The PDK used here is IHP SG13G2 with a modified .lib file: the timing, capacitance and power values were changed, while the .lef, .gds and wire RC files are unchanged. All results below are for the modified .lib, and differ from what the original PDK gives.

$ cat src/rtl/uart_pkg.sv
// Shared types and parameter checks for the framed UART receiver.
// The parity mode and state encodings are fixed-width so they can be compared directly.
package uart_pkg;

  typedef enum logic [1:0] {
    PARITY_NONE = 2'd0,
    PARITY_ODD  = 2'd1,
    PARITY_EVEN = 2'd2
  } parity_e;

  typedef enum logic [2:0] {
    IDLE      = 3'd0,
    START     = 3'd1,
    DATA      = 3'd2,
    PARITY    = 3'd3,
    STOP      = 3'd4,
    WAIT_IDLE = 3'd5
  } rx_state_e;

  function automatic bit data_bits_ok(input int n);
    return (n >= 5) && (n <= 9);
  endfunction

  function automatic bit stop_bits_ok(input int n);
    return (n == 1) || (n == 2);
  endfunction

  function automatic bit oversample_ok(input int n);
    return (n >= 4) && ((n % 2) == 0);
  endfunction

  function automatic logic majority3(input logic a, input logic b, input logic c);
    return (a & b) | (a & c) | (b & c);
  endfunction

endpackage

$ cat src/rtl/uart_rx_bit_voter.sv
// 3-sample majority vote around the bit centre; vote_valid pulses on the tick-(C+1) trigger.
// The third sample is the live line, so the vote is combinational in that cycle.
module uart_rx_bit_voter
  import uart_pkg::*;
#(
  parameter int OVERSAMPLE = 16,
  parameter int TW         = $clog2(OVERSAMPLE)
) (
  input  logic          clk,
  input  logic          rst,
  input  logic          sample_trigger,
  input  logic          line_sync,
  input  logic [TW-1:0] tick,
  output logic          vote,
  output logic          vote_valid
);

  localparam int C = OVERSAMPLE / 2;

  logic r_s0;
  logic r_s1;

  always_ff @(posedge clk) begin
    if (rst) begin
      r_s0 <= 1'b1;
      r_s1 <= 1'b1;
    end else if (sample_trigger) begin
      if (tick == TW'(C - 1)) r_s0 <= line_sync;
      if (tick == TW'(C))     r_s1 <= line_sync;
    end
  end

  assign vote_valid = sample_trigger && (tick == TW'(C + 1));
  assign vote       = majority3(r_s0, r_s1, line_sync);

endmodule

$ cat src/rtl/uart_rx_framed.sv
// UART receiver with parity/stop checking, mid-bit completion and a held-until-accepted output word.
// A frame that completes while an unaccepted word is pending is dropped with a 1-clk overrun pulse.
module uart_rx_framed #(
  parameter int                DATA_BITS  = 8,
  parameter uart_pkg::parity_e PARITY     = uart_pkg::PARITY_NONE,
  parameter int                STOP_BITS  = 1,
  parameter int                OVERSAMPLE = 16
) (
  input  logic                 clk,
  input  logic                 rst,
  input  logic                 sample_trigger,
  input  logic                 raw_data,
  output logic [DATA_BITS-1:0] data,
  output logic                 data_valid,
  input  logic                 data_ready,
  output logic                 parity_error,
  output logic                 frame_error,
  output logic                 break_detected,
  output logic                 overrun
);

  localparam int TW = $clog2(OVERSAMPLE);

  localparam uart_pkg::rx_state_e S_IDLE  = uart_pkg::IDLE;
  localparam uart_pkg::rx_state_e S_START = uart_pkg::START;
  localparam uart_pkg::rx_state_e S_DATA  = uart_pkg::DATA;
  localparam uart_pkg::rx_state_e S_PAR   = uart_pkg::PARITY;
  localparam uart_pkg::rx_state_e S_STOP  = uart_pkg::STOP;
  localparam uart_pkg::rx_state_e S_WAIT  = uart_pkg::WAIT_IDLE;

  if (!(uart_pkg::data_bits_ok(DATA_BITS) && uart_pkg::stop_bits_ok(STOP_BITS) &&
        uart_pkg::oversample_ok(OVERSAMPLE))) begin : g_bad_params
    $error("uart_rx_framed: illegal DATA_BITS/STOP_BITS/OVERSAMPLE");
  end

  logic                r_sync1;
  logic                r_sync2;
  uart_pkg::rx_state_e r_state;
  logic [TW-1:0]       r_tick;
  logic [3:0]          r_bit_cnt;
  logic [DATA_BITS-1:0] r_shift;
  logic                r_perr;
  logic                r_ferr;
  logic                r_all_zero;

  logic w_line;
  logic w_vote;
  logic w_vote_vld;
  logic w_active;
  logic w_final_stop;
  logic w_ferr_next;
  logic w_brk_next;

  always_ff @(posedge clk) begin
    if (rst) begin
      r_sync1 <= 1'b1;
      r_sync2 <= 1'b1;
    end else begin
      r_sync1 <= raw_data;
      r_sync2 <= r_sync1;
    end
  end

  assign w_line   = r_sync2;
  assign w_active = (r_state == S_START) || (r_state == S_DATA) ||
                    (r_state == S_PAR)   || (r_state == S_STOP);

  // Tick phase is pinned to 0 outside a frame so every frame starts aligned to its start edge.
  always_ff @(posedge clk) begin
    if (rst) begin
      r_tick <= '0;
    end else if (sample_trigger) begin
      if (!w_active || (r_tick == TW'(OVERSAMPLE - 1))) r_tick <= '0;
      else                                              r_tick <= r_tick + TW'(1);
    end
  end

  uart_rx_bit_voter #(
    .OVERSAMPLE (OVERSAMPLE),
    .TW         (TW)
  ) u_voter (
    .clk            (clk),
    .rst            (rst),
    .sample_trigger (sample_trigger),
    .line_sync      (w_line),
    .tick           (r_tick),
    .vote           (w_vote),
    .vote_valid     (w_vote_vld)
  );

  assign w_final_stop = (r_state == S_STOP) && w_vote_vld && (r_bit_cnt == 4'(STOP_BITS - 1));
  assign w_ferr_next  = r_ferr | ~w_vote;
  assign w_brk_next   = r_all_zero & ~w_vote;

  always_ff @(posedge clk) begin
    if (rst) begin
      r_state        <= S_IDLE;
      r_bit_cnt      <= '0;
      r_shift        <= '0;
      r_perr         <= 1'b0;
      r_ferr         <= 1'b0;
      r_all_zero     <= 1'b0;
      data           <= '0;
      data_valid     <= 1'b0;
      parity_error   <= 1'b0;
      frame_error    <= 1'b0;
      break_detected <= 1'b0;
      overrun        <= 1'b0;
    end else begin
      overrun <= 1'b0;
      if (data_valid && data_ready) data_valid <= 1'b0;

      if (w_final_stop) begin
        if (!data_valid || data_ready) begin
          data           <= r_shift;
          parity_error   <= r_perr;
          frame_error    <= w_ferr_next;
          break_detected <= w_brk_next;
          data_valid     <= 1'b1;
        end else begin
          overrun <= 1'b1;
        end
      end

      case (r_state)
        S_IDLE: begin
          if (sample_trigger && !w_line) begin
            r_state    <= S_START;
            r_bit_cnt  <= '0;
            r_perr     <= 1'b0;
            r_ferr     <= 1'b0;
            r_all_zero <= 1'b1;
          end
        end
        S_START: begin
          if (w_vote_vld) r_state <= w_vote ? S_IDLE : S_DATA;
        end
        S_DATA: begin
          if (w_vote_vld) begin
            r_shift    <= {w_vote, r_shift[DATA_BITS-1:1]};
            r_all_zero <= r_all_zero & ~w_vote;
            if (r_bit_cnt == 4'(DATA_BITS - 1)) begin
              r_bit_cnt <= '0;
              r_state   <= (PARITY == uart_pkg::PARITY_NONE) ? S_STOP : S_PAR;
            end else begin
              r_bit_cnt <= r_bit_cnt + 4'd1;
            end
          end
        end
        S_PAR: begin
          if (w_vote_vld) begin
            r_perr     <= (PARITY == uart_pkg::PARITY_ODD) ? ~(^r_shift ^ w_vote)
                                                           :  (^r_shift ^ w_vote);
            r_all_zero <= r_all_zero & ~w_vote;
            r_state    <= S_STOP;
          end
        end
        S_STOP: begin
          if (w_vote_vld) begin
            r_ferr     <= w_ferr_next;
            r_all_zero <= w_brk_next;
            if (w_final_stop) r_state   <= w_ferr_next ? S_WAIT : S_IDLE;
            else              r_bit_cnt <= r_bit_cnt + 4'd1;
          end
        end
        S_WAIT: begin
          if (sample_trigger && w_line) r_state <= S_IDLE;
        end
        default: r_state <= S_IDLE;
      endcase
    end
  end

endmodule

$ cat config.mk
export PLATFORM = ihp-sg13g2
export DESIGN_NAME = uart_rx_framed
export DESIGN_NICKNAME = d
export VERILOG_FILES = /design/src/rtl/uart_pkg.sv /design/src/rtl/uart_rx_bit_voter.sv /design/src/rtl/uart_rx_framed.sv
export SDC_FILE = /design/constraint.sdc
export NUM_CORES = 1
export LEC_CHECK = 0
export ABC_AREA = 1
export BUFFER_PORTS_ARGS = -buffer_cell sg13g2_buf_2
export CAP_MARGIN = 20
export CORE_MARGIN = 35
export CORE_UTILIZATION = 59
export DETAILED_ROUTE_END_ITERATION = 10
export LIB_FILES = /design/modified/sg13g2_stdcell_typ_1p20V_25C.lib
export PLACE_DENSITY = 0.91
export SLEW_MARGIN = 25
export SYNTH_ARGS = -nofsm -noshare
export SYNTH_HDL_FRONTEND = slang
export SYNTH_SLANG_ARGS = --single-unit
$ cat constraint.sdc
create_clock -name clk -period 0.9 [get_ports clk]
set_clock_uncertainty 0.1 [all_clocks]
set_input_delay 0.045 -clock clk [delete_from_list [all_inputs] [get_ports clk]]
set_output_delay 0.045 -clock clk [all_outputs]
set_load 0.005 [all_outputs]
$ cat ihp-sg13g2_excerpts/config.mk
# Excerpt of ihp-sg13g2/config.mk
# The design's config.mk overrides what is set with ?=.
export DONT_USE_CELLS += \
sg13g2_lgcp_1 \
sg13g2_sighold \
sg13g2_slgcp_1 \
sg13g2_dfrbp_2
export CORE_MARGIN ?= 17.5
export PLACE_DENSITY ?= 0.65
export MIN_ROUTING_LAYER    ?= Metal2
export MAX_ROUTING_LAYER    ?= Metal5
$ cat ihp-sg13g2_excerpts/tech.lef
# Excerpt of ihp-sg13g2/lef/sg13g2_tech.lef
LAYER Metal1
  TYPE ROUTING ;
  DIRECTION HORIZONTAL ;
  PITCH 0.42 ;
  WIDTH 0.16 ;
END Metal1
LAYER Metal2
  TYPE ROUTING ;
  DIRECTION VERTICAL ;
  PITCH 0.48 ;
  WIDTH 0.20 ;
END Metal2
LAYER Metal3
  TYPE ROUTING ;
  DIRECTION HORIZONTAL ;
  PITCH 0.42 ;
  WIDTH 0.20 ;
END Metal3
LAYER Metal4
  TYPE ROUTING ;
  DIRECTION VERTICAL ;
  PITCH 0.48 ;
  WIDTH 0.20 ;
END Metal4
LAYER Metal5
  TYPE ROUTING ;
  DIRECTION HORIZONTAL ;
  PITCH 0.42 ;
  WIDTH 0.20 ;
END Metal5
# Excerpt of ihp-sg13g2/lef/sg13g2_stdcell.lef
SITE CoreSite
  CLASS CORE ;
  SIZE 0.48 BY 3.78 ;
END CoreSite
$ cat ihp-sg13g2_excerpts/setRC.tcl
# Excerpt of ihp-sg13g2/setRC.tcl
# kohm/um and pF/um, for estimates until the routed wires are extracted.
set_layer_rc -layer Metal2 -resistance 2.53519E-03 -capacitance 1.69121E-04
set_layer_rc -layer Metal3 -resistance 1.54329E-03 -capacitance 1.82832E-04
set_layer_rc -layer Metal4 -resistance 6.31424E-04 -capacitance 1.66454E-04
set_layer_rc -layer Metal5 -resistance 6.84051E-04 -capacitance 8.57431E-05
set_wire_rc -signal -resistance 2.07259E-03 -capacitance 1.73072E-04
set_wire_rc -clock -resistance 2.48603E-03 -capacitance 1.44812E-04
$ cat ihp-sg13g2_excerpts/modified/cells.lib
/* modified .lib (not the original values) */
/* Excerpt of the modified library that the flow read. Cells: for some kinds of gate, the type with
   the most total area after synthesis (run 1). It also covers part of the worst setup path after
   synthesis (run 1). Delay tables are given for some arcs of that path, cut to the rows and columns
   near its slews and loads. Of an arc's conditions, only those that set its delay on the path are
   kept. The other tables are samples, cut to their first index points. Other cells, attributes and
   tables are omitted. */
/* /design/modified/sg13g2_stdcell_typ_1p20V_25C.lib (modified) */
library (sg13g2_stdcell_typ_1p20V_25C) {
  delay_model : table_lookup;
  capacitive_load_unit (1,pf);
  leakage_power_unit : "1pW";
  time_unit : "1ns";
  voltage_unit : "1V";
  nom_voltage : 1.2;
  power_lut_template (POWER_7x7ds1) {
    variable_1 : input_transition_time;
    variable_2 : total_output_net_capacitance;
  }
  lu_table_template (TIMING_DELAY_7x7ds1) {
    variable_1 : input_net_transition;
    variable_2 : total_output_net_capacitance;
  }
  power_lut_template (passive_POWER_7x1ds1) {
    variable_1 : input_transition_time;
  }
  cell (sg13g2_a21oi_1) {
    area : 9.072;
    cell_leakage_power : 278.179;
    pin (Y) {
      direction : "output";
      function : "!((A1*A2)+B1)";
      max_capacitance : 0.3;
      internal_power () {
        related_pin : "B1";
        rise_power (POWER_7x7ds1) {
          index_1 ("0.0186, 0.0966");
          index_2 ("0.001, 0.0234, 0.039");
          values ( \
            "0.00297645, 0.00357032, 0.00351554", \
            "0.00289756, 0.00324001, 0.00330376" \
          );
        }
      }
    }
    pin (A1) {
      direction : "input";
      capacitance : 0.00210974;
    }
    pin (A2) {
      direction : "input";
      capacitance : 0.00213464;
    }
    pin (B1) {
      direction : "input";
      capacitance : 0.0020148;
    }
  }
  cell (sg13g2_a21oi_2) {
    area : 14.5152;
    pin (Y) {
      direction : "output";
      function : "!((A1*A2)+B1)";
      max_capacitance : 0.6;
      timing () {
        related_pin : "B1";
        timing_sense : negative_unate;
        timing_type : combinational;
        when : "(A1 * !A2)";
        cell_rise (TIMING_DELAY_7x7ds1) {
          index_1 ("0.0186, 0.0966");
          index_2 ("0.001, 0.0468");
          values ( \
            "0.0225116, 0.0992309", \
            "0.0369904, 0.118963" \
          );
        }
      }
    }
    pin (A1) {
      direction : "input";
      capacitance : 0.00406913;
    }
    pin (A2) {
      direction : "input";
      capacitance : 0.0042562;
    }
    pin (B1) {
      direction : "input";
      capacitance : 0.00394808;
    }
  }
  cell (sg13g2_buf_2) {
    area : 9.072;
    cell_leakage_power : 442.97;
    pin (X) {
      direction : "output";
      function : "A";
      max_capacitance : 0.6;
    }
    pin (A) {
      direction : "input";
      capacitance : 0.00259307;
    }
  }
  cell (sg13g2_buf_8) {
    area : 23.5872;
    pin (X) {
      direction : "output";
      function : "A";
      max_capacitance : 2.4;
      timing () {
        related_pin : "A";
        timing_sense : positive_unate;
        timing_type : combinational;
        cell_rise (TIMING_DELAY_7x7ds1) {
          index_1 ("0.0186, 0.0966, 0.174");
          index_2 ("0.001, 0.1872");
          values ( \
            "0.0379919, 0.0875235", \
            "0.0637014, 0.114033", \
            "0.0804277, 0.132094" \
          );
        }
      }
    }
    pin (A) {
      direction : "input";
      capacitance : 0.00848012;
    }
  }
  cell (sg13g2_dfrbpq_1) {
    area : 48.9888;
    cell_leakage_power : 975.086;
    pin (Q) {
      direction : "output";
      function : "IQ";
      max_capacitance : 0.3;
      timing () {
        related_pin : "CLK";
        timing_sense : non_unate;
        timing_type : rising_edge;
        cell_rise (TIMING_DELAY_7x7ds1) {
          index_1 ("0.0186, 0.0966, 0.174");
          index_2 ("0.001, 0.0234, 0.039");
          values ( \
            "0.103166, 0.146227, 0.174816", \
            "0.127963, 0.171403, 0.200068", \
            "0.144904, 0.188265, 0.216923" \
          );
        }
      }
    }
    pin (CLK) {
      direction : "input";
      capacitance : 0.00240962;
      internal_power () {
        rise_power (passive_POWER_7x1ds1) {
          index_1 ("0.0186, 0.0966, 0.174");
          values ( \
            "0.0226459, 0.021854, 0.0219081" \
          );
        }
      }
    }
    pin (D) {
      direction : "input";
      capacitance : 0.00123507;
    }
    pin (RESET_B) {
      direction : "input";
      capacitance : 0.00442539;
    }
    ff (IQ,IQN) {
      clear : "RESET_B'";
      clocked_on : "CLK";
      next_state : "D";
    }
  }
  cell (sg13g2_inv_1) {
    area : 5.4432;
    cell_leakage_power : 80.0141;
    pin (Y) {
      direction : "output";
      function : "!(A)";
      max_capacitance : 0.3;
    }
    pin (A) {
      direction : "input";
      capacitance : 0.00217926;
    }
  }
  cell (sg13g2_inv_2) {
    area : 7.2576;
    pin (Y) {
      direction : "output";
      function : "!(A)";
      max_capacitance : 0.6;
      timing () {
        related_pin : "A";
        timing_sense : negative_unate;
        timing_type : combinational;
        cell_rise (TIMING_DELAY_7x7ds1) {
          index_1 ("0.0186, 0.0966");
          index_2 ("0.001, 0.0468");
          values ( \
            "0.0175242, 0.0826161", \
            "0.0329902, 0.124182" \
          );
        }
      }
    }
    pin (A) {
      direction : "input";
      capacitance : 0.00431291;
    }
  }
  cell (sg13g2_nand2_1) {
    area : 7.2576;
    cell_leakage_power : 121.868;
    pin (Y) {
      direction : "output";
      function : "!(A*B)";
      max_capacitance : 0.3;
      internal_power () {
        related_pin : "B";
        rise_power (POWER_7x7ds1) {
          index_1 ("0.0186, 0.0966");
          index_2 ("0.001, 0.0234");
          values ( \
            "0.00251278, 0.00270283", \
            "0.00231626, 0.00252747" \
          );
        }
      }
    }
    pin (A) {
      direction : "input";
      capacitance : 0.00199129;
    }
    pin (B) {
      direction : "input";
      capacitance : 0.0020549;
    }
  }
  cell (sg13g2_nand2_2) {
    area : 10.8864;
    pin (Y) {
      direction : "output";
      function : "!(A*B)";
      max_capacitance : 0.6;
      timing () {
        related_pin : "A";
        timing_sense : negative_unate;
        timing_type : combinational;
        cell_fall (TIMING_DELAY_7x7ds1) {
          index_1 ("0.0186, 0.0966");
          index_2 ("0.001, 0.0468, 0.078");
          values ( \
            "0.0152675, 0.0706679, 0.107242", \
            "0.0267653, 0.0934368, 0.130455" \
          );
        }
      }
    }
    pin (A) {
      direction : "input";
      capacitance : 0.00385822;
    }
    pin (B) {
      direction : "input";
      capacitance : 0.00394206;
    }
  }
  cell (sg13g2_nor2_1) {
    area : 7.2576;
    cell_leakage_power : 110.288;
    pin (Y) {
      direction : "output";
      function : "!(A+B)";
      max_capacitance : 0.3;
    }
    pin (A) {
      direction : "input";
      capacitance : 0.00218929;
    }
    pin (B) {
      direction : "input";
      capacitance : 0.00210172;
    }
  }
  cell (sg13g2_nor2_2) {
    area : 10.8864;
    pin (Y) {
      direction : "output";
      function : "!(A+B)";
      max_capacitance : 0.3;
      timing () {
        related_pin : "B";
        timing_sense : negative_unate;
        timing_type : combinational;
        cell_rise (TIMING_DELAY_7x7ds1) {
          index_1 ("0.0186, 0.0966");
          index_2 ("0.0234, 0.039");
          values ( \
            "0.0625698, 0.0913342", \
            "0.0839425, 0.113353" \
          );
        }
      }
    }
    pin (A) {
      direction : "input";
      capacitance : 0.00417839;
    }
    pin (B) {
      direction : "input";
      capacitance : 0.00403511;
    }
  }
  cell (sg13g2_o21ai_1) {
    area : 9.072;
    cell_leakage_power : 279.874;
    pin (Y) {
      direction : "output";
      function : "!((A1+A2)*B1)";
      max_capacitance : 0.3;
      timing () {
        related_pin : "A2";
        timing_sense : negative_unate;
        timing_type : combinational;
        cell_fall (TIMING_DELAY_7x7ds1) {
          index_1 ("0.0186, 0.0966");
          index_2 ("0.001, 0.0234");
          values ( \
            "0.033424, 0.113622", \
            "0.0531808, 0.14343" \
          );
        }
      }
    }
    pin (A1) {
      direction : "input";
      capacitance : 0.00286582;
    }
    pin (A2) {
      direction : "input";
      capacitance : 0.00283951;
    }
    pin (B1) {
      direction : "input";
      capacitance : 0.00272819;
    }
  }
  cell (sg13g2_tiehi) {
    area : 7.2576;
    cell_leakage_power : 92.3251;
    pin (L_HI) {
      direction : "output";
      function : "1";
    }
  }
  cell (sg13g2_xnor2_1) {
    area : 14.5152;
    cell_leakage_power : 292.15;
    pin (Y) {
      direction : "output";
      function : "!(A^B)";
      max_capacitance : 0.3;
      timing () {
        related_pin : "A";
        timing_sense : non_unate;
        timing_type : combinational;
        cell_rise (TIMING_DELAY_7x7ds1) {
          index_1 ("0.0186, 0.0966, 0.174");
          index_2 ("0.001, 0.0234");
          values ( \
            "0.0337256, 0.115577", \
            "0.0508014, 0.135521", \
            "0.0614093, 0.152748" \
          );
        }
      }
    }
    pin (A) {
      direction : "input";
      capacitance : 0.00382282;
    }
    pin (B) {
      direction : "input";
      capacitance : 0.00346005;
    }
  }
}
(results with the modified .lib)
[After elaboration in Yosys (flattened, before gate mapping)]
Index checks and enable logic that the tools add are counted.
Cells by class
  add/subtract/negate cells: 2
  muxes and demuxes: 30
  $mul: 0
  equal/unequal tests: 20
  divide/modulo/power cells: 0
  bitwise logic cells: 10
  shift operators: 0
  reduce and logical (&&, ||, !) cells: 33
  order comparisons: 0
Operator list (count)
  $mux 3: 9
  $mux 4: 6
  $pmux 3 s6: 1
  $ne 2x2->1 const B: 8
  $eq 4x4->1 const B: 3
  $pmux 4 s3: 1
  $mux 1: 9
  $reduce_and 3->1: 3
  $add 4x1->4 const B: 2
  $eq 4x3->1 const B: 2
  $reduce_and 2->1: 4
  $reduce_and 8->1: 1
  $reduce_xor 8->1: 1
  $eq 3x2->1 const B: 2
  $eq 3x3->1 const B: 2
  $logic_and 1x1->1: 6
  $pmux 1 s2: 3
  $reduce_bool 3->1: 2
  $logic_or 1x1->1: 5
  $reduce_and 5->1: 1
  $and 1x1->1: 4
  $logic_not 4->1: 1
  $ne 2x1->1 const B: 2
  $reduce_bool 2->1: 2
  other kinds (9): 15
Storage, ports and cells
  input port bits: 5
  register bits: 39
  memories kept: 0
  bits in latches: 0
  memory bits (writable): 0
  memory bits (read-only): 0
  output and inout bits: 13
  logic and storage cells: 112

[Longest topological paths before layout]
Gate-level depths: netlist (run 1).
  word-level depth: 9
  mapped depth: 9
  depth with buffers taken out: 9

[Modules after synthesis]
A second synthesis (run 1) with hierarchy kept.
Unflattened totals
  cell total of the unflattened synthesis: 252
  area total of the unflattened synthesis: 3748.5 µm²
By module, submodules not included
  uart_rx_framed: sequential area each 1812.6 µm², area each 3449.1 µm², cells each 226, times used 1
  uart_rx_bit_voter: sequential area each 98.0 µm², area each 299.4 µm², cells each 26, times used 1

[Worst setup path before layout (run 1)]
No wires, ideal clock.
  path type: reg2reg
  from: reg r_tick[3]
  to: reg r_shift[7]
  setup slack: 0.276 ns
  clock period less this slack: 0.624 ns
  path buffers: 1
  stages on the path, launching flop included: 8
  data required time: 0.724 ns
  arrival: 0.448 ns
  library setup time: 0.076 ns
  path through: dfrbpq_1 -> nand2_2 -> inv_2 -> nand3_1 -> nor2_2 -> buf_8 -> o21ai_1 -> a21oi_2
On the way
  cells in the longest elaborated chain, start to end: 3
RTL lines
  from (decl): RTL line uart_rx_framed.sv:39  | logic [TW-1:0] r_tick;
  from (signal assigned): RTL line uart_rx_framed.sv:74  | else r_tick <= r_tick + TW'(1);
  $eq 4x4->1: RTL line uart_rx_bit_voter.sv:33  | assign vote_valid = sample_trigger && (tick == TW'(C + 1));
  $logic_and 1x1->1: RTL line uart_rx_bit_voter.sv:33
  $reduce_and 2->1 (no source line)
  to (signal assigned): RTL line uart_rx_framed.sv:140  | r_shift <= {w_vote, r_shift[DATA_BITS-1:1]};
  to (decl): RTL line uart_rx_framed.sv:41  | logic [DATA_BITS-1:0] r_shift;
Every way passes these cells.
A chain may end at the register's enable or synchronous reset.

[Final worst setup path (run 1)]
  from: in sample_trigger
  to: reg parity_error
On the way
  cells in the longest elaborated chain, start to end: 4
RTL lines
  from (decl): RTL line uart_rx_framed.sv:11  | input logic sample_trigger,
  $logic_and 1x1->1: RTL line uart_rx_bit_voter.sv:33
  $logic_and 1x1->1 (2 in series): RTL line uart_rx_framed.sv:91  | assign w_final_stop = (r_state == S_STOP) && w_vote_vld && (r_bit_cnt == 4'(STOP_BITS - 1));
  $reduce_and 2->1 (no source line)
  to (signal assigned): RTL line uart_rx_framed.sv:116  | parity_error <= r_perr;
  to (decl): RTL line uart_rx_framed.sv:16  | output logic parity_error,
Every way passes these cells.

[Use of the excerpt's cells after synthesis (run 1)]
Instances and area
  dfrbpq_1: count 39, area 1910.6 µm²
  nand2_1: count 64, area 464.5 µm²
  a21oi_1: count 33, area 299.4 µm²
  inv_1: count 28, area 152.4 µm²
  nor2_1: count 19, area 137.9 µm²
  o21ai_1: count 12, area 108.9 µm²
  xnor2_1: count 4, area 58.1 µm²
  a21oi_2: count 3, area 43.5 µm²
  nand2_2: count 3, area 32.7 µm²
  nor2_2: count 3, area 32.7 µm²
  buf_2: count 3, area 27.2 µm²
  buf_8: count 1, area 23.6 µm²
  inv_2: count 3, area 21.8 µm²
  tiehi: count 1, area 7.3 µm²
  types not in the excerpt (12): count 43, area 435.4 µm²
  total: count 259, area 3755.8 µm²

[Cell delays on the worst setup path before layout (run 1)]
No wires, ideal clock.
Start of the path
  path type: reg2reg
  clock arrival at the launching flip-flop: 0.0000 ns
Arcs
  dfrbpq_1: pins CLK->Q, transitions rise->rise, input transition 0.0000 ns, load capacitance 0.0083 pF, cell delay 0.1113 ns
  nand2_2: pins A->Y, transitions rise->fall, input transition 0.0298 ns, load capacitance 0.0084 pF, cell delay 0.0261 ns
  inv_2: pins A->Y, transitions fall->rise, input transition 0.0216 ns, load capacitance 0.0040 pF, cell delay 0.0225 ns
  nand3_1: pins A->Y, transitions rise->fall, input transition 0.0162 ns, load capacitance 0.0140 pF, cell delay 0.0670 ns
  nor2_2: pins B->Y, transitions fall->rise, input transition 0.0755 ns, load capacitance 0.0266 pF, cell delay 0.0842 ns
  buf_8: pins A->X, transitions rise->rise, input transition 0.0823 ns, load capacitance 0.0276 pF, cell delay 0.0662 ns
  o21ai_1: pins A2->Y, transitions rise->fall, input transition 0.0204 ns, load capacitance 0.0038 pF, cell delay 0.0441 ns
  a21oi_2: pins B1->Y, transitions fall->rise, input transition 0.0379 ns, load capacitance 0.0012 pF, cell delay 0.0265 ns
End of the path
  arrival: 0.4478 ns
  data required time: 0.7238 ns
  setup slack: 0.2760 ns

(results with the modified .lib)
==> impl_metrics.toml, run 1 <==
[run_status]
status = "finished, final reports clean"

[clock_network]
cts_made_buffers = 9
tritoncts = "done"
h-tree-depth = 3
cts_sinks = 39
cts.path.max_buffers = 2
clk_latency_ns = 0.15
cts_root_buffer = "buf_4"
ctsResizeCount = 0
path_clk_slew_ns = 0.03

[sta]
setup_viol = 0
final.setup.worst_slack_ns = 0.0577
setup_total_negative_slack_ns = 0
drv_fanout = 0
hold_viol_final = 0
fmax_ghz = 1.19
rsz0062_at_grt = "false"
worst_slew_pin_slew_ns = 0.110
fin_crit_sh_pct = 93.6
relSlewSlack_pct = 95.6
timing.final.crit_period_ns = 0.842
drv_slew = 0

[placed_design]
hpwl_um = 5050
place_congestion = 0.491
dp_slack_ns = 0.105
portBuffers = 17

[global_route]
antenna_found_initial = 0
grt-ovfl-total = 0
grt_pass1_wl_um = 9820
grt_max_degree = 9
grt.total_usage_pct = 3.87
grt_pass1_vias = 1720

[layout]
drive_gt1_share_pct = 12.3
nets = 339
syn_to_final_growth_pct = 17.3
layout_commonest_cell = "nand2_1"
layout_common_cells = "64 x nand2_1, 39 x dfrbpq_1, 39 x tiehi"
antenna_cells = 0
final_util_pct = 73.1

[critical_path]
cp_num_buf_inv = 4
cp_max_fo = 8
slowest_delay_ns = 0.24
critPathLaunchType = "primary input"
timing.critical_path.mode_cell = "nand2_2"
worstPathArrival_ns = 0.81
critical-path-slowest-cell = "dlygate4sd3_1"
critPathCaptureType = "register"
cp.depth = 10
criticalPathCategory = "primary input to register"
crit_required_ns = 0.87
critPathTopFamily = "buffers and inverters"
ff2ff_path_depth = 9
crit_chain = "dlygate4sd3_1 > buf_2 > nand2_2 > nor3_2 > nand2_2 > nor2b_2 > inv_1 > buf_1 > nand2_1 > a21oi_1"

[logic_synthesis]
syn_avg_cell_area_sq_um = 14.5
synthCells = 259
ys_seq_elements = 39
yosysTopAreaCellShare_pct = 50.9
synth_area_sq_mm = 0.00376
yosys_warnings = 1
yosysTopAreaCell = "dfrbpq_1"
ys_types = 26
ys_seq_area_share_pct = 50.9
yosys-top-cells-area = "dfrbpq_1 51%, nand2_1 12%, a21oi_1 8.0%"

[run]
maxCapViolCount = 0

[power]
leakage_nw = 205
power_density_mw_per_mm2 = 1550
netSwitchingFraction_pct = 11.8
ir_worst_vdd_mv = 12.8
p_sw_mw = 0.805
pwr-share-clk_pct = 11.9
intPower_mw = 6.00
combPwrFrac_pct = 11.6
p_seq_share_pct = 76.5

[floorplanning]
num_rows = 20
die_area_sq_mm = 0.0224
taps = 0
pin_count = 18
core_area_sq_mm = 0.00602
die_w_um = 150
die_h_um = 150
start_util_pct = 62.3

[drt]
wl_metal3_um = 2790
wl_metal2_um = 3240
detail_route.vias_per_cell = 5.33
drt_iter0_drc = 64
drc = 0
avgRoutedWirePerCell_um = 18.8
first_pass_iters = 4
num_vias = 1774
wl_um = 6260
wl_metal4_um = 222
ant_nets = 0

[hold_path]
whs_path_depth = 1
hp-class = "register to register"
[state kept, by name (all words and copies together), names as in the netlist]
register / count
frame_error: 1
r_shift: 8
r_state: 3
data_valid: 1
break_detected: 1
overrun: 1
data: 8
r_ferr: 1
r_all_zero: 1
u_voter.r_s0: 1
r_perr: 1
parity_error: 1
r_sync2: 1
r_sync1: 1
r_bit_cnt: 4
r_tick: 4
u_voter.r_s1: 1
[metal layers]
metal   global-route usage, %  part of all wire [%]
Metal2                   9.71                    52
Metal3                   6.16                    45
Metal4                      0                   3.5
Metal5                      0                     0
[power by group through the flow]
stage | Combinational (mW) | Sequential [mW] | Clock (mW)
6_report | 0.790 | 5.20 | 0.813
5_1_grt | 0.884 | 5.21 | 0.902
4_1_cts | 0.777 | 5.20 | 0.841
3_5_place_dp | 0.763 | 5.24 | 0
3_3_place_gp | 0.739 | 5.23 | 0
2_1_floorplan | 0.622 | 5.22 | 0
[final timing paths]
check / slack (ns) / to / from
setup reg to reg: 0.11 / parity_error$_SDFFE_PP0P_ / r_state[1]$_SDFFE_PP0P_
hold reg to reg: 0.06 / r_sync2$_SDFF_PP1_ / r_sync1$_SDFF_PP1_
setup / recovery: 0.06 / parity_error$_SDFFE_PP0P_ / sample_trigger
hold / removal: 0.06 / r_sync2$_SDFF_PP1_ / r_sync1$_SDFF_PP1_
[through the flow]
stage	instances	hold WS (ns)	cell area [sq um]	power, mW
2_1_floorplan	297	-0.0231	4030	5.84
3_3_place_gp	317	0.0403	4190	5.97
3_5_place_dp	317	0.0434	4190	6.00
4_1_cts	331	0.0619	4390	6.82
5_1_grt	333	0.0694	4410	7.00
6_report	333	0.0615	4410	6.81
[cells in the mapped netlist]
master,instances
a21oi_1,33
a21oi_2,3
a22oi_1,1
buf_1,1
buf_2,3
buf_8,1
dfrbpq_1,39
inv_1,28
inv_2,3
nand2_1,64
nand2_2,3
nand2b_1,9
nand3_1,13
nand3b_1,1
nand4_1,4
nor2_1,19
nor2_2,3
nor2b_1,4
nor2b_2,1
nor3_1,3
nor3_2,1
nor4_1,1
o21ai_1,12
tiehi,1
xnor2_1,4
xor2_1,4
[what timing repair did]
item,in CTS,in global routing
setup buffers,0,2
setup endpoints to repair,0,5
hold endpoints to repair,26,0
hold buffers,4,0
[final cells by class]
class | instances | area, sq um
clock buffers | 10 | 140
fillers | 294 | 1620
inverters | 31 | 174
multi-input cells | 183 | 1610
flip-flops and latches | 39 | 1910
tie cells | 39 | 283
repair buffers | 31 | 292
[logic make-up (layout without fill, tap and decap cells)]
kind of cell              Yosys count  after routing  synth area share [%]
AOI/OAI and AO/OA                  49             49                  12.3
xor gates and xnor gates            8              8                  3.09
buffers and inverters              36             72                  6.18
DFF                                39             39                  50.9
other                               1             39                 0.193
and+or+nand+nor                   126            126                  27.3
Note: power is estimated with default switching activity, not from simulation.
==> inputs of run 2 (changes only) <==
- ABC_AREA: 1 -> not set
(results with the modified .lib)
==> run 2 against run 1 <==
Non-clock buffer count rose by 13; cell area rose by 1.6%; utilization rose by 1.2 points; via count fell by 4.3%; sequential power fell by 7.5%; area after synthesis rose by 0.43%; register-to-register slack got worse by 0.04 ns; maximum frequency fell by 2.2%; sequential share of layout area fell by 0.69 points; final cell count fell by 8.7%; critical endpoint is now r_shift[3]$_SDFFE_PP0P_; largest power group unchanged.
==> impl_metrics.toml, run 2 <==
[run_status]
status = "finished, final reports clean"

[sta]
timing.hold.ws_ns = 0.0797
worst_slew_pin_slew_ns = 0.165
hold_viol_final = 0
relSlewSlack_pct = 93.4
fin_crit_sh_pct = 95.7
drv_slew = 0
setup_viol = 0
fmax_ghz = 1.16
timing.final.crit_period_ns = 0.861
drv_fanout = 0
setup_total_negative_slack_ns = 0
rsz0062_at_grt = "false"

[drt]
first_pass_iters = 4
wl_um = 6480
detail_route.vias_per_cell = 5.58
num_vias = 1697
avgRoutedWirePerCell_um = 21.3
ant_nets = 0
drt_iter0_drc = 130
wl_metal2_um = 3470
drc = 0
wl_metal3_um = 2790
wl_metal4_um = 215

[power]
power_density_mw_per_mm2 = 1280
ir_worst_vdd_mv = 7.33
leakage_nw = 204

[critical_path]
r2r_slack_ns = 0.07
timing.critical_path.mode_cell = "buf_2"
crit_required_ns = 0.87
endpoint = "r_shift[3]$_SDFFE_PP0P_"
critPathLaunch = "sample_trigger"
crit_chain = "dlygate4sd3_1 > buf_2 > and2_2 > nand3_1 > nor3_2 > buf_2 > mux2_1 > and2_1"
critPathLaunchType = "primary input"
rr_endpoint = "r_state[2]$_SDFFE_PP0P_"
critPathCaptureType = "register"
criticalPathCategory = "primary input to register"
slowest_delay_ns = 0.23
critPathTopFamily = "buffers and inverters"
ff2ff_path_depth = 6
cp_max_fo = 8
worstPathArrival_ns = 0.83
critical-path-slowest-cell = "dlygate4sd3_1"
cp.depth = 8
r2r-start = "r_state[1]$_SDFFE_PP0P_"
cp_num_buf_inv = 3

[clock_network]
cts_made_buffers = 9
cts_sinks = 39
clk_latency_ns = 0.14
path_clk_slew_ns = 0.02
cts_root_buffer = "buf_4"
cts.path.max_buffers = 2
tritoncts = "done"
h-tree-depth = 3

[global_route]
grt_pass1_vias = 1714
grt.total_usage_pct = 4.05
grt_max_degree = 9
antenna_found_initial = 0
grt_pass1_wl_um = 10300
grt-ovfl-total = 0

[logic_synthesis]
synthTopCellsByCount = "39 x dfrbpq_1, 22 x a21oi_1, 22 x nand2_1"
ys_seq_elements = 39
ys_seq_area_share_pct = 50.7
synth_area_sq_mm = 0.00377
yosysTopAreaCellShare_pct = 50.7
ys_types = 33
syn_avg_cell_area_sq_um = 17.1
synth_ff_type = "dfrbpq_1"
yosys-top-cells-area = "dfrbpq_1 51%, a21oi_1 5.3%, mux2_1 4.8%"
yosysTopAreaCell = "dfrbpq_1"
yosys_warnings = 1
synthCells = 221
yosysMostFrequentCell = "dfrbpq_1"

[floorplanning]
die_w_um = 150
num_rows = 20
core_area_sq_mm = 0.00602
die_h_um = 150
die_area_sq_mm = 0.0225
start_util_pct = 62.6
pin_count = 18
taps = 0

[run]
maxCapViolCount = 0

[hold_path]
hp-class = "register to register"

[layout]
nets = 310
top_regs = "data x8, r_shift x8"
multiInputGateArea_sq_mm = 0.00171
seq_area_sq_mm = 0.00191
drive_gt1_share_pct = 11.5
stdcell_count = 304
antenna_cells = 0
syn_to_final_growth_pct = 18.7
layout_common_cells = "39 x dfrbpq_1, 39 x tiehi, 22 x nand2_1, 22 x a21oi_1, 21 x buf_1"
fillers = 286

[placed_design]
hpwl_um = 5140
portBuffers = 17
dp_cells = 289
place_congestion = 0.481
==> run 2: layer usage <==
| metal | vias up | share of wire (%) | track usage, % |
|---|---|---|---|
| Metal4 | 0 | 3.3 | 0 |
| Metal5 | - | 0 | 0 |
| Metal2 | 741 | 54 | 10.7 |
| Metal1 | 916 | - | - |
| Metal3 | 40 | 43 | 6.03 |
==> run 2: worst min path at each step <==
| stage | end | from | slack [ns] | cells past startpoint |
|---|---|---|---|---|
| detailed placement | r_bit_cnt[0]$_SDFFE_PP0P_ | rst | 0.05 | 2 |
| finish | break_detected$_SDFFE_PP0P_ | break_detected$_SDFFE_PP0P_ | 0.08 | 2 |
| CTS | data[6]$_SDFFE_PP0P_ | data[6]$_SDFFE_PP0P_ | 0.08 | 2 |
| floorplan | overrun$_SDFF_PP0_ | data_ready | 0.01 | 2 |
| global placement | r_bit_cnt[0]$_SDFFE_PP0P_ | rst | 0.05 | 2 |
| global route | data[0]$_SDFFE_PP0P_ | data[0]$_SDFFE_PP0P_ | 0.09 | 2 |
==> run 2: kinds of logic (layout without fill, tap and decap cells) <==
logic type / count (synthesis) / in the layout / synth area share (%)
muxes: 11 / 11 / 5.34
DFF: 39 / 39 / 50.7
xor gates and xnor gates: 12 / 12 / 4.62
buffers and inverters: 17 / 62 / 3.85
AOI/OAI and AO/OA: 40 / 40 / 10.7
other: 1 / 39 / 0.192
and+or+nand+nor: 101 / 101 / 24.7
==> run 2: power by group <==
part,switching (mW),internal [mW]
clock,0.343,0.466
combinational,0.0505,0.0457
sequential,0.00643,4.80
==> run 2: what timing repair did <==
item	4_1_cts	5_1_grt
resized for setup	0	0
setup buffers	0	1
hold buffers	4	0
hold endpoints to repair	14	0
endpoints found under the setup margin	0	2
==> run 2: worst reg2reg max path, stage delays in order (launching register included) <==
cell      delay [ns]
dfrbpq_1        0.14
buf_1           0.09
and4_1          0.10
a22oi_1         0.04
a221oi_1        0.15
and3_1          0.10
a21o_1          0.03
==> run 2: final cells by class <==
class,count,share of cell area [%]
Clock buffer,10,3.12
Timing Repair Buffer,44,8.72
Multi-Input combinational cell,164,38.2
Inverter,8,0.973
Tie cell,39,6.32
Sequential cell,39,42.7
==> run 2: through the flow <==
stage                     utilization, %  power [mW]  instance area [sq um]  setup slack [ns]
after floorplan                        -        4.89                   4050             0.185
after global placement              70.8        4.92                   4260            0.0990
after detailed placement            70.8        4.92                   4260            0.0750
after CTS                           74.2        5.73                   4470            0.0494
after global routing                74.3        5.81                   4480            0.0165
final                               74.3        5.71                   4480            0.0391
==> inputs of run 3 (changes only) <==
--- a/config.mk
+++ b/config.mk
@@ -11,4 +11,5 @@
 export CORE_UTILIZATION = 59
 export DETAILED_ROUTE_END_ITERATION = 10
+export HOLD_SLACK_MARGIN = 0.03
 export LIB_FILES = /design/modified/sg13g2_stdcell_typ_1p20V_25C.lib
 export PLACE_DENSITY = 0.91
==> constraint.sdc (replaced) <==
create_clock -name clk -period 0.9 [get_ports clk]
set_clock_uncertainty 0.1 [all_clocks]
set_input_delay 0.09 -clock clk [delete_from_list [all_inputs] [get_ports clk]]
set_output_delay 0.09 -clock clk [all_outputs]
set_load 0.005 [all_outputs]
(results with the modified .lib)
==> run 3 against run 2 <==
Combinational power rose by 9%; sequential power barely moved; routed wire length rose by 0.94%; maximum frequency fell by 2.3%; final cell count rose by 0.33%; power rose by 0.64%; worst setup slack got worse by 0.021 ns; critical path type unchanged; first-iteration DRC count fell by 54%; non-clock buffer count rose by 1; count of clock-buffer cells in the layout did not move; critical endpoint is now r_shift[7]$_SDFFE_PP0P_.
==> impl_metrics.toml, run 3 (synthesized netlist as in run 2, its figures left out) <==
[layout]
layout_common_cells = "39 x dfrbpq_1, 39 x tiehi, 22 x nand2_1, 22 x a21oi_1, 21 x buf_2"
antenna_cells = 0
top_regs = "data x8, r_shift x8"
multiInputGateArea_sq_mm = 0.00171
final_util_pct = 74.7
syn_to_final_growth_pct = 19.3
drive_gt1_share_pct = 12.1
nets = 311
seq_area_sq_mm = 0.00191
final_area_sq_mm = 0.00450
fillers = 271

[placed_design]
place_area_sq_mm = 0.00426
place_congestion = 0.491
dp_slack_ns = 0.0987
portBuffers = 17
hpwl_um = 4970

[floorplanning]
core_area_sq_mm = 0.00602
die_w_um = 150
die_h_um = 150
die_area_sq_mm = 0.0225
num_rows = 20
start_util_pct = 62.6
taps = 0
pin_count = 18

[sta]
setup_total_negative_slack_ns = 0
rsz0062_at_grt = "true"
fin_crit_sh_pct = 97.9
worst_slew_pin_slew_ns = 0.178
hold_viol_final = 0
timing.final.crit_period_ns = 0.881
drv_fanout = 0
drv_slew = 0
relSlewSlack_pct = 92.9
final.setup.worst_slack_ns = 0.0185
fmax_ghz = 1.13
setup_viol = 0

[drt]
wl_metal4_um = 292
wl_um = 6540
num_vias = 1724
drt_iter0_drc = 60
wl_metal3_um = 2820
first_pass_iters = 4
avgRoutedWirePerCell_um = 21.4
wl_metal2_um = 3430
drc = 0
detail_route.vias_per_cell = 5.65
ant_nets = 0

[run]
maxCapViolCount = 0

[critical_path]
cp_max_fo = 8
cp_num_buf_inv = 3
crit_required_ns = 0.87
critPathTopFamily = "buffers and inverters"
criticalPathCategory = "primary input to register"
r2r_slack_ns = 0.10
critPathCaptureType = "register"
critical-path-slowest-cell = "dlygate4sd3_1"
critPathLaunchType = "primary input"
worstPathArrival_ns = 0.85
slowest_delay_ns = 0.23
crit_chain = "dlygate4sd3_1 > buf_2 > and2_2 > nand3_1 > nor3_2 > buf_4 > mux2_2 > nor2_1"

[global_route]
grt-ovfl-total = 0
grt.total_usage_pct = 4.04
antenna_found_initial = 0
grt_pass1_vias = 1705
grt_pass1_wl_um = 10200
grt_max_degree = 9

[hold_path]
hp-class = "register to register"

[clock_network]
cts.path.max_buffers = 2
cts_sinks = 39
cts_made_buffers = 9
clk_latency_ns = 0.15
cts_root_buffer = "buf_4"
tritoncts = "done"
h-tree-depth = 3
path_clk_slew_ns = 0.03

[power]
power_density_mw_per_mm2 = 1280
finalPower_mw = 5.75
leakage_nw = 207
ir_worst_vdd_mv = 8.74

[run_status]
status = "finished, final reports clean"
run 3: worst paths after layout:
check	startpoint	end	depth (start not counted)
setup / recovery	sample_trigger	r_shift[7]$_SDFFE_PP0P_	8
hold / removal	r_all_zero$_SDFFE_PP0P_	break_detected$_SDFFE_PP0P_	2
hold reg to reg	r_all_zero$_SDFFE_PP0P_	break_detected$_SDFFE_PP0P_	2
setup reg to reg	r_state[1]$_SDFFE_PP0P_	r_state[2]$_SDFFE_PP0P_	7
run 3: per-stage QoR:
step	hold slack (ns)	instances
2_1_floorplan	0.0589	259
4_1_cts	0.0787	303
3_3_place_gp	0.0702	288
3_5_place_dp	0.0701	288
5_1_grt	0.0846	305
6_report	0.0749	305
run 3: cell type report:
class,instances,area share [%]
tie,39,6.29
multi-input combinational,164,38.0
sequential,39,42.4
inverter,8,0.967
clock buffer,10,3.10
timing repair buffer,45,9.23
run 3: worst register-to-register path, stage by stage, from the launching register on:
cell and delay, ns:
dfrbpq_1 0.16, buf_1 0.07, and4_1 0.09, a22oi_1 0.04, a221oi_1 0.09, buf_2 0.07, and3_1 0.07, a21o_1 0.03
run 3: power breakdown:
part	internal, mW	switching, mW
clock network	0.466	0.373
registers	4.80	0.00559
logic	0.0519	0.0527
run 3: repair_timing:
item                                    CTS  global route
gates resized for setup                   0             1
endpoints found under the hold margin     9             0
endpoints found under the setup margin    0            16
hold buffers                              5             0
setup buffers                             0             2
run 3: metal layers:
layer,GRT usage (%),up-vias,part of all wire (%)
Metal4,0,0,4.5
Metal5,0,-,0
Metal3,6.16,63,43
Metal1,-,917,-
Metal2,10.5,744,52
